`src/rtl/instr_fetch_unit.sv`:
```
// Instruction fetch unit: holds the PC, requests one instruction at a time
// from instruction memory, latches it in the IR and exposes the decoded fields.
module instr_fetch_unit #(
  parameter logic [31:0] RESET_PC = 32'h0040_0000,
  parameter logic [7:0]  TIMEOUT  = 8'd255
) (
  input  logic        clk,
  input  logic        rst,
  input  logic        PCWrite,
  input  logic        PCSrc,
  input  logic [31:0] BranchTarget,
  output logic [31:0] MemAddr,
  output logic        MemReq,
  input  logic [31:0] MemRdata,
  input  logic        MemReady,
  output logic [31:0] PC,
  output logic [31:0] PCPlus4,
  output logic [31:0] Instr,
  output logic [6:0]  Opcode,
  output logic [2:0]  Funct3,
  output logic [6:0]  Funct7,
  output logic [4:0]  Rd,
  output logic [4:0]  Rs1,
  output logic [4:0]  Rs2,
  output logic        InstrValid,
  output logic [1:0]  Fault
);

  typedef enum logic [1:0] {
    IDLE,
    FETCH,
    VALID,
    HALT
  } state_t;

  localparam logic [1:0] FAULT_NONE      = 2'b00;
  localparam logic [1:0] FAULT_MISALIGN  = 2'b01;
  localparam logic [1:0] FAULT_TIMEOUT   = 2'b10;

  state_t      state;
  logic [7:0]  wait_cnt;

  // MemReq and InstrValid are registered alongside the state so they always
  // match the state the FSM is entering; HALT can only be left through reset,
  // which is what makes Fault sticky.
  always_ff @(posedge clk) begin
    if (!rst) begin
      state      <= IDLE;
      PC         <= RESET_PC;
      Instr      <= 32'd0;
      wait_cnt   <= 8'd0;
      Fault      <= FAULT_NONE;
      MemReq     <= 1'b0;
      InstrValid <= 1'b0;
    end else begin
      unique case (state)
        IDLE: begin
          state  <= FETCH;
          MemReq <= 1'b1;
        end
        FETCH: begin
          if (MemReady) begin
            Instr      <= MemRdata;
            wait_cnt   <= 8'd0;
            state      <= VALID;
            MemReq     <= 1'b0;
            InstrValid <= 1'b1;
          end else if (wait_cnt == TIMEOUT) begin
            state  <= HALT;
            Fault  <= FAULT_TIMEOUT;
            MemReq <= 1'b0;
          end else begin
            wait_cnt <= wait_cnt + 8'd1;
          end
        end
        VALID: begin
          if (PCWrite) begin
            InstrValid <= 1'b0;
            if (!PCSrc) begin
              PC     <= PCPlus4;
              state  <= FETCH;
              MemReq <= 1'b1;
            end else if (BranchTarget[1:0] == 2'b00) begin
              PC     <= BranchTarget;
              state  <= FETCH;
              MemReq <= 1'b1;
            end else begin
              state <= HALT;
              Fault <= FAULT_MISALIGN;
            end
          end
        end
        HALT: begin
          state <= HALT;
        end
      endcase
    end
  end

  assign MemAddr = PC;
  assign PCPlus4 = PC + 32'd4;

  assign Opcode = Instr[6:0];
  assign Rd     = Instr[11:7];
  assign Funct3 = Instr[14:12];
  assign Rs1    = Instr[19:15];
  assign Rs2    = Instr[24:20];
  assign Funct7 = Instr[31:25];

endmodule

```
`config.mk`:
```
export PLATFORM = ihp-sg13g2
export DESIGN_NAME = instr_fetch_unit
export DESIGN_NICKNAME = d
export VERILOG_FILES = /design/src/rtl/instr_fetch_unit.sv
export SDC_FILE = /design/constraint.sdc
export NUM_CORES = 1
export LEC_CHECK = 0
export ABC_AREA = 0
export CORE_MARGIN = 24
export CORE_UTILIZATION = 47
export DETAILED_ROUTE_END_ITERATION = 6
export DONT_BUFFER_PORTS = 1
export GPL_TIMING_DRIVEN = 0
export HOLD_SLACK_MARGIN = 0.03
export SYNTH_ARGS = -nofsm -noshare
export SYNTH_HDL_FRONTEND = slang
export SYNTH_SLANG_ARGS = --single-unit
```
`constraint.sdc`:
```
create_clock -name clk -period 1.8 [get_ports clk]
set_input_delay 0.09 -clock clk [delete_from_list [all_inputs] [get_ports clk]]
set_output_delay 0.09 -clock clk [all_outputs]
set_load 0.02 [all_outputs]
```
# Word level (Yosys, flattened, before mapping)
# Cells that the tools add are included.
# word_totals
ff_bits,78
out_inout_bits,164
elab_cells,59
# op_classes
add_sub_neg,2
n_eq_ne,14
mux,25
n_reduce_logical,11
# ops
op,count
$mux W32,2
$add A32 B3 Y32 const B,1
$mux W2,10
$mux W8,2
$ne A2 B2 Y1 const B,7
$add A8 B1 Y8 const B,1
$eq A8 B8 Y1 const B,1
$pmux W2 S4,1
$mux W1,7
$ne A3 B3 Y1 const B,2
$reduce_and A2 Y1,3
$reduce_and A3 Y1,2
$reduce_and A6 Y1,1
$eq A2 B2 Y1 const B,2
$logic_not A2 Y1,2
$pmux W2 S2,1
$reduce_and A4 Y1,1
$pmux W1 S3,1
$reduce_bool A3 Y1,1
$eq A2 B1 Y1 const B,1
$ne A2 B1 Y1 const B,1
$pmux W1 S2,1
$reduce_bool A2 Y1,1

# Depth between registers and ports, before layout
# Gate-level depths: netlist of the first run.
# logic_depth
ltp_word,5
mapped_depth,8

# Worst setup path after synthesis of the first run
# OpenSTA, ideal clock, no wires.
# synth_path
path_kind,reg-to-reg
startpoint,"register PC[2], in the netlist MemAddr[2]"
endpoint,"register PC[19], in the netlist MemAddr[19]"
setup_ps,118
arrival_ps,1366
t_required_ps,1682
setup_slack_ps,316
stages_incl_launch_ff,8
path_buffers,2
path_cell_list,dfrbpq_1 buf_16 nand4_1 buf_4 or4_2 nor4_2 xor2_1 a21o_1
# synth_via
elab_chain_len,2
# synth_lines
element,line_no,rtl
"start, declared",16,"output logic [31:0] PC,"
"start signal, assigned",80,PC <= PCPlus4;
"start signal, assigned",84,PC <= BranchTarget;
$add A32 B3 Y32,101,assign PCPlus4 = PC + 32'd4;
named net PCPlus4[19],17,"output logic [31:0] PCPlus4,"
$mux W32,79,if (!PCSrc) begin
# The timed path passes the listed nets, and every way through them passes these cells.
# A chain may end at the register's enable or synchronous reset.

# Worst setup path in the final report of the first run
# layout_path
startpoint,"register PC[5], in the netlist MemAddr[5]"
endpoint,output PCPlus4[18]
# layout_via
elab_chain_len,1
# layout_lines
element,line_no
$add A32 B3 Y32,101
"end, declared",17
# Every way passes these cells.

==> flow_summary.toml, run 1 <==
[status]
status = "finished with violations"
violations = "max-fanout violations"

[hold_path]
min-delay-start = "BranchTarget[0]"
hold_path_depth = 5
hp-class = "in -> reg"
holdPathEnd = "MemAddr[5]"

[critical_path]
crit_type = "reg -> out"
cp_cell_sequence = "buf_8 -> nand4_1 -> buf_4 -> buf_16 -> nor4_2 -> buf_8 -> buf_16 -> buf_1 -> nand2_2 -> nor2_2 -> xnor2_1"
max_stage_delay_ns = 0.23
cp-start-kind = "flop"
r2r_start = "MemAddr[5]"
reg2reg_setup_slack_ns = 0.03
crit_family = "buffers and inverters"
required_ns = 1.71
cp-end-kind = "primary output"
slowest_stage = "dfrbpq_2"
path_buf_inv = 6
arrival_ns = 1.71
worst_r2r_path_depth = 17
cp_num_cells = 11
worst-path-max-fanout = 7
timing.rr.end = "MemAddr[18]"

[layout]
area_delta_synth_final_pct = 31.17
nFillCells = 877
drive_above_1_share_pct = 8.723
diodes = 0
stdcell_area_um2 = 11100
nets = 860

[grt]
antenna_found_initial = 0
track_usage_pct = 10.05
grt_max_degree = 17
busiest_layer = "Metal2"
use_metal3_pct = 15.06
grt_pass1_vias = 4671
global_route.usage.metal4_pct = 0.4153
grt_overflow = 0
grt.metal2_usage_pct = 25.98
grt_pass1_wl_mm = 36.91

[routing]
drt_first_pass_iters = 4
post_drt_wl_per_cell_um = 31.80
drt_iter0_markers = 281
via_per_inst = 5.896
num_vias = 4664
final_antenna_net_count = 0
routed_wirelength_mm = 25.16
drc = 0

[logic_synthesis]
synth-seq-cells = 78
synth_top_flop_cell = "dfrbpq_1"
ys_types = 33
yosysWarnings = 1
synthTopCellsByArea = "dfrbpq_1 45%, buf_1 8.1%, nand2_1 7.7%"
synth_area_per_cell_um2 = 14.75
synth_common_cells = "95 x buf_1, 90 x nand2_1, 78 x dfrbpq_1"
yosysTopAreaCell = "dfrbpq_1"
synth_most_common_cell = "buf_1"
synth_area_um2 = 8464
ys_seq_area_share_pct = 45.15
netlist_instances = 574
yosysTopAreaCellShare_pct = 45.15

[pwr]
cellPowerDensity_nw_per_um2 = 351.9
leakage_nw = 453.1
irDropWorstVdd_v = 0.008068
p_total_w = 0.003906

[timing]
finalMaxSlewViolations = 0
setup_viol = 0
fin_skew_ns = 0.005615
worst_pin_slew_ns = 0.4427
post-route-period-util_pct = 99.97
fmax_mhz = 555.7
slew_headroom_pct = 82.35
rsz0062_at_grt = "yes"
final_hold_viol_count = 0
finalWorstSetupSlack_ns = 0.0004671
drv_fanout = 1
finalCriticalPeriod_ns = 1.800

[placement]
dp_slack_ns = -0.1834
place_congestion = 0.5961
numPortBuffers = 0
dpl.hpwl_mm = 19.83
dpl_cell_area_um2 = 9233

[clocking]
ctsRootBufferMaster = "buf_4"
clock_sinks = 78
cts_max_level = 4
cts_buffers = 17
clk_pin_slew_ns = 0.03
cts_tree = "done"
clockBufferDepth = 2
clkLatencyLatePin_ns = 0.34

[die]
core_um2 = 17210
die_h_um = 182.2
rows = 34
start_util_pct = 49.18
dieArea_um2 = 33200
ios = 233
die_x_um = 182.2
tapCellCount = 0

[run]
maxCapViolCount = 0
## cell usage in the layout (no fill, tap or decap), types with 24 or more instances in the layout
cell / instances
a21oi_1: 52
buf_1: 139
buf_8: 24
dfrbpq_1: 68
dlygate4sd3_1: 67
nand2_1: 88
nand3_1: 29
nor2_1: 29
tiehi: 78
## worst reg2reg max path: stages (launching register included)
cell,delay (ns)
dfrbpq_2,0.23
buf_8,0.09
nand4_1,0.13
buf_4,0.12
buf_16,0.07
nor4_2,0.12
buf_8,0.12
buf_16,0.07
buf_1,0.07
nand2_2,0.07
buf_2,0.09
buf_1,0.07
buf_1,0.06
buf_1,0.06
buf_1,0.06
buf_1,0.07
a21oi_2,0.07
o21ai_1,0.07
## layer usage
layer	wire [um]	up-vias	share of wire (%)
Metal4	1099	2	4.4
Metal3	10630	154	42
Metal1	-	2313	-
Metal5	6	-	0.024
Metal2	13420	2195	53
## layout make-up
| class | instances | area [um^2] | share of cell area, % |
|---|---|---|---|
| flip-flops and latches | 78 | 3839 | 34.58 |
| multi-input cells | 368 | 3620 | 32.60 |
| repair buffers | 121 | 1586 | 14.28 |
| plain buffers | 113 | 1012 | 9.119 |
| tie cells | 78 | 566.1 | 5.099 |
| clock buffers | 17 | 391.9 | 3.530 |
| inverters | 14 | 76.20 | 0.6864 |
| clock inverters | 2 | 10.89 | 0.09806 |
## report_power, final
part           switching (W)  total (W)  internal, W
clock network       0.000469    0.00114     0.000673
logic               0.000171   0.000308     0.000137
registers          0.0000547    0.00246      0.00240
## registers in the layout (all words and copies together), names as in the netlist
signal      flops
MemAddr        32
state           2
Fault           2
MemReq          1
Instr          32
wait_cnt        8
InstrValid      1
## how the worst max path moves through the flow
stage,start,to,slack [ns]
after floorplan,MemAddr[2],MemAddr[19],0.32
after global placement,MemAddr[2],MemAddr[22],0.14
after detailed placement,MemAddr[2],MemAddr[22],-0.18
after CTS,MemAddr[5],PCPlus4[29],0.001
after global routing,MemAddr[5],PCPlus4[17],-0.11
final,MemAddr[5],PCPlus4[18],0.0005
## logic make-up after synthesis
logic type / Yosys count / share of synthesized area (%)
AND/OR/NAND/NOR: 224 / 23.52
buffers and inverters: 127 / 12.46
AO/OA/AOI/OAI: 115 / 13.82
flip-flops: 78 / 45.15
XOR/XNOR: 29 / 4.974
other: 1 / 0.08575
## per-stage QoR
step | std cells | utilization, % | TNS (ns) | hold slack (ns)
after floorplan | 651 | - | 0 | 0.1958
after global placement | 651 | 52.42 | 0 | 0.1983
after detailed placement | 680 | 53.65 | -0.7703 | 0.2023
after CTS | 779 | 63.25 | 0 | 0.03106
after global routing | 791 | 64.51 | -0.9308 | 0.06695
final | 791 | 64.51 | 0 | 0.07588
## what timing repair did
action	CTS	global route
hold buffers	67	0
endpoints found under the hold margin	66	0
gates resized for setup	16	20
pin swaps	7	18
setup buffers	13	13
setup endpoints to repair	20	33
No activity file was read; power rests on OpenSTA's default activity.
==> run 2, diff against run 1 <==
--- a/config.mk
+++ b/config.mk
@@ -12,6 +12,7 @@
 export DONT_BUFFER_PORTS = 1
 export GPL_TIMING_DRIVEN = 0
 export HOLD_SLACK_MARGIN = 0.03
+export MAX_ROUTING_LAYER = Metal4
 export SYNTH_ARGS = -nofsm -noshare
 export SYNTH_HDL_FRONTEND = slang
 export SYNTH_SLANG_ARGS = --single-unit
==> run 2 against run 1 <==
The run ends with max-fanout violations, negative setup slack unresolved. Utilization up 0.15 points. Flip-flop and latch count unchanged. Cell area up 0.23%. Clock-buffer cell count unchanged. Wire length up 0.57%. Non-clock buffer count up 1. Clock power about the same. Critical path type unchanged. Highest routed layer is now Metal4.
==> flow_summary.toml, run 2 (synthesis results as in run 1) <==
[status]
status = "finished with violations"
violations = "max-fanout violations, negative setup slack"

[timing]
setup_viol = 1
finalMaxSlewViolations = 0
fmax_mhz = 553.6
final_hold_viol_count = 0
tns_ns = -0.006391
finalWorstSetupSlack_ns = -0.006391
post-route-period-util_pct = 100.4
slew_headroom_pct = 82.68
worst_pin_slew_ns = 0.4343
finalCriticalPeriod_ns = 1.806
whs_ns = 0.07137
fin_skew_ns = 0.005087
rsz0062_at_grt = "yes"
drv_fanout = 1

[routing]
final_antenna_net_count = 0
wl_metal2_mm = 13.84
wl_metal4_um = 860
post_drt_wl_per_cell_um = 31.94
routed_wirelength_mm = 25.30
num_vias = 4629
via_per_inst = 5.845
route.metal3.wl_mm = 10.60
drt_iter0_markers = 275
drt_first_pass_iters = 4
drc = 0

[die]
die_h_um = 182.2
rows = 34
die_x_um = 182.2
start_util_pct = 49.18
core_um2 = 17210
tapCellCount = 0
ios = 233
dieArea_um2 = 33200

[critical_path]
required_ns = 1.71
crit_type = "reg -> out"
worst-path-max-fanout = 7
cp-start-kind = "flop"
cp-end-kind = "primary output"
arrival_ns = 1.72

[grt]
busiest_layer = "Metal2"
grt_overflow = 0
global_route.usage.metal4_pct = 0.4019
use_metal3_pct = 15.01
grt_max_degree = 17
grt_pass1_vias = 4673
antenna_found_initial = 0
track_usage_pct = 13.93
grt_pass1_wl_mm = 37.00
grt.metal2_usage_pct = 26.07

[layout]
drive_above_1_share_pct = 8.712
final_common_cell = "buf_1"
nets = 861
diodes = 0
final_cell_mix = "138 x buf_1, 88 x nand2_1, 78 x tiehi"
area_delta_synth_final_pct = 31.47
postLayoutCoreUtil_pct = 64.65
stdcell_count = 792

[clocking]
clkLatencyLatePin_ns = 0.33
cts_max_level = 4
clock_sinks = 78
cts_buffers = 17
clockBufferDepth = 2
cts_tree = "done"
clk_pin_slew_ns = 0.03
ctsRootBufferMaster = "buf_4"

[pwr]
cellPowerDensity_nw_per_um2 = 351.4
leakage_nw = 451.8
irDropWorstVdd_v = 0.008079

[placement]
numPortBuffers = 0
place_congestion = 0.7472
dp.cells = 680
dp_slack_ns = -0.1834
dpl.hpwl_mm = 19.83

[run]
maxCapViolCount = 0

[hold_path]
hp-class = "in -> reg"
[run 2: changes by cell type in the layout (fill, tap and decap cells not counted), sizes merged]
cell / previous run / this run
dlygate4sd3: 67 / 69
buf: 184 / 183
[run 2: through the flow]
step	cell area [um^2]	total power, W
2_1_floorplan	9023	0.002616
3_3_place_gp	9023	0.002673
3_5_place_dp	9233	0.002692
4_1_cts	10890	0.003936
5_1_grt	11130	0.004046
6_report	11130	0.003910
[run 2: power by group]
group          switching, W  internal (W)
Clock              0.000470      0.000673
Combinational      0.000171      0.000139
Sequential        0.0000551       0.00240
[run 2: repair_timing]
action / CTS / global route
gates resized for setup: 16 / 20
endpoints found under the setup margin: 20 / 33
setup buffers: 13 / 12
pin swaps: 7 / 18
hold buffers: 67 / 2
hold endpoints to repair: 66 / 1
[run 2: path summary, 6_finish.rpt]
path	from	to	slack (ns)	cells past startpoint
setup / recovery	MemAddr[5]	PCPlus4[18]	-0.006	11
hold / removal	BranchTarget[1]	MemAddr[3]	0.07	3
setup reg to reg	MemAddr[5]	MemAddr[18]	0.02	17
hold reg to reg	wait_cnt[3]	wait_cnt[3]	0.32	2
[run 2: worst max-delay path, stage by stage, from the launching register on]
cell and delay [ns]:
dfrbpq_2 0.23, buf_8 0.09, nand4_1 0.13, buf_4 0.12, buf_16 0.07, nor4_2 0.12, buf_8 0.12, buf_16 0.07
buf_1 0.07, nand2_2 0.07, nor2_2 0.06, xnor2_1 0.22
[run 2: per-layer routing]
layer / vias up / part of all wire, %
Metal1: 2312 / -
Metal2: 2185 / 55
Metal3: 132 / 42
Metal4: 0 / 3.4
Metal5: - / 0
[run 2: cell type report]
cell class	count	area, um^2
buffer	113	1012
clock buffer	17	391.9
clock inverter	2	10.89
fill	877	6084
inverter	14	76.20
multi-input combinational	368	3620
sequential	78	3839
tie	78	566.1
timing repair buffer	122	1611
==> run 3, diff against run 2 <==
--- a/config.mk
+++ b/config.mk
@@ -8,11 +8,13 @@
 export ABC_AREA = 0
 export CORE_MARGIN = 24
 export CORE_UTILIZATION = 47
+export CTS_CLUSTER_SIZE = 7
 export DETAILED_ROUTE_END_ITERATION = 6
 export DONT_BUFFER_PORTS = 1
 export GPL_TIMING_DRIVEN = 0
 export HOLD_SLACK_MARGIN = 0.03
 export MAX_ROUTING_LAYER = Metal4
+export SETUP_SLACK_MARGIN = 0.3
 export SYNTH_ARGS = -nofsm -noshare
 export SYNTH_HDL_FRONTEND = slang
 export SYNTH_SLANG_ARGS = --single-unit
==> run 3 against run 2 <==
The run still ends with max-fanout violations, negative setup slack unresolved. Maximum frequency decreased by 1.9%. Via count increased by 3.7%. Critical path depth decreased by 4. Non-clock buffer count increased by 21. First-iteration DRC count increased by 4.0%. Global-route usage increased by 0.26 points. Cell count increased by 2.7%. Hold slack got worse by 0.013 ns. Critical path type unchanged.
==> flow_summary.toml, run 3 (synthesis results as in run 1) <==
[timing]
finalCriticalPeriod_ns = 1.841
finalWorstSetupSlack_ns = -0.04125
drv_fanout = 1
rsz0062_at_grt = "yes"
worst_pin_slew_ns = 0.3558
finalMaxSlewViolations = 0
setup_viol = 1
post-route-period-util_pct = 102.3
fmax_mhz = 543.1
final_hold_viol_count = 0
slew_headroom_pct = 85.81
fin_skew_ns = 0.005686

[die]
ios = 233
core_um2 = 17210
dieArea_um2 = 33200
die_h_um = 182.2
start_util_pct = 49.18
rows = 34
die_x_um = 182.2
tapCellCount = 0

[routing]
drt_first_pass_iters = 4
post_drt_wl_per_cell_um = 31.96
routed_wirelength_mm = 25.99
final_antenna_net_count = 0
route.metal3.wl_mm = 10.87
drt_iter0_markers = 286
maxUsedRoutingLayer = "Metal4"
via_per_inst = 5.903
wl_metal2_mm = 13.79
num_vias = 4799
wl_metal4_mm = 1.317
drc = 0

[layout]
final_cell_mix = "136 x buf_1, 87 x nand2_1, 78 x tiehi"
final_common_cell = "buf_1"
drive_above_1_share_pct = 12.79
stdcell_area_um2 = 11500
nets = 882
nFillCells = 858
diodes = 0
postLayoutCoreUtil_pct = 66.84
area_delta_synth_final_pct = 35.91

[critical_path]
required_ns = 1.71
cp-start-kind = "flop"
crit_type = "reg -> out"
arrival_ns = 1.75
worst-path-max-fanout = 4
cp-end-kind = "primary output"

[pwr]
irDropWorstVdd_v = 0.01326
leakage_nw = 435.2
cellPowerDensity_nw_per_um2 = 340.7

[grt]
track_usage_pct = 14.19
grt_overflow = 0
grt_pass1_vias = 4777
grt_max_degree = 17
antenna_found_initial = 0
grt_pass1_wl_mm = 37.71

[status]
violations = "max-fanout violations, negative setup slack"
status = "finished with violations"

[hold_path]
hp-class = "in -> reg"

[clocking]
ctsRootBufferMaster = "buf_4"
clk_pin_slew_ns = 0.03
clock_sinks = 78
cts_max_level = 4
cts_buffers = 17
clkLatencyLatePin_ns = 0.34
cts_tree = "done"
clockBufferDepth = 2

[placement]
dpl_cell_area_um2 = 9233
place_congestion = 0.7472
dpl.hpwl_mm = 19.83
numPortBuffers = 0
dp_slack_ns = -0.1834

[run]
maxCapViolCount = 0
[run 3: changes by cell type in the layout (fill, tap and decap cells not counted), moves of 2 or more]
| cell | change |
|---|---|
| buf_1 | -2 |
| buf_2 | +11 |
| buf_4 | +6 |
| buf_8 | +5 |
| dfrbpq_1 | -6 |
| dfrbpq_2 | +6 |
| nor2_1 | -2 |
| nor2_2 | +2 |
| nor3_1 | -2 |
| nor3_2 | +2 |
[run 3: final timing paths]
kind	slack, ns	to	startpoint	cells after the start
worst min-delay path	0.06	Fault[0]	PCWrite	5
worst max register to register	0	MemAddr[18]	MemAddr[2]	17
worst min register to register	0.32	wait_cnt[3]	wait_cnt[3]	2
worst max-delay path	-0.04	PCPlus4[19]	MemAddr[2]	7
[run 3: where the power goes]
part,switching [W],total [W],internal [W]
clock,0.000470,0.00114,0.000673
combinational,0.000173,0.000318,0.000145
sequential,0.0000551,0.00246,0.00240
total,0.000698,0.00392,0.00322
[run 3: timing repair]
action,CTS,global route
endpoints found under the setup margin,75,78
hold buffers,69,0
cloned,0,0
setup buffers,31,14
hold endpoints to repair,66,0
pin swaps,37,35
resized for setup,45,38
[run 3: per-stage QoR]
step                power, W  instances  hold slack, ns  setup TNS (ns)
global route        0.004056        813         0.07151         -0.9233
detailed placement  0.002692        680          0.2023         -0.7703
global placement    0.002673        651          0.1983               0
floorplan           0.002616        651          0.1958               0
CTS                 0.003942        799         0.07215               0
finish              0.003919        813         0.05822        -0.04125
[run 3: area by class of cell]
class / count / area, um^2 / area share, %
plain buffers: 113 / 1032 / 8.975
clock buffers: 17 / 391.9 / 3.407
clock inverters: 2 / 10.89 / 0.09464
inverters: 14 / 76.20 / 0.6625
multi-input cells: 368 / 3649 / 31.72
flip-flops and latches: 78 / 3850 / 33.47
tie cells: 78 / 566.1 / 4.921
repair buffers: 143 / 1927 / 16.75
[run 3: per-layer routing]
| layer | GRT usage, % | vias up |
|---|---|---|
| Metal1 | - | 2354 |
| Metal2 | 26.38 | 2271 |
| Metal3 | 15.24 | 174 |
| Metal4 | 0.6565 | 0 |
| Metal5 | - | - |
[run 3: critical path, cell delays in order, from the launching register on]
cell,delay [ns]
dfrbpq_2,0.25
buf_16,0.10
nand4_1,0.14
buf_4,0.12
buf_8,0.07
or4_2,0.26
nor4_2,0.15
xor2_1,0.32
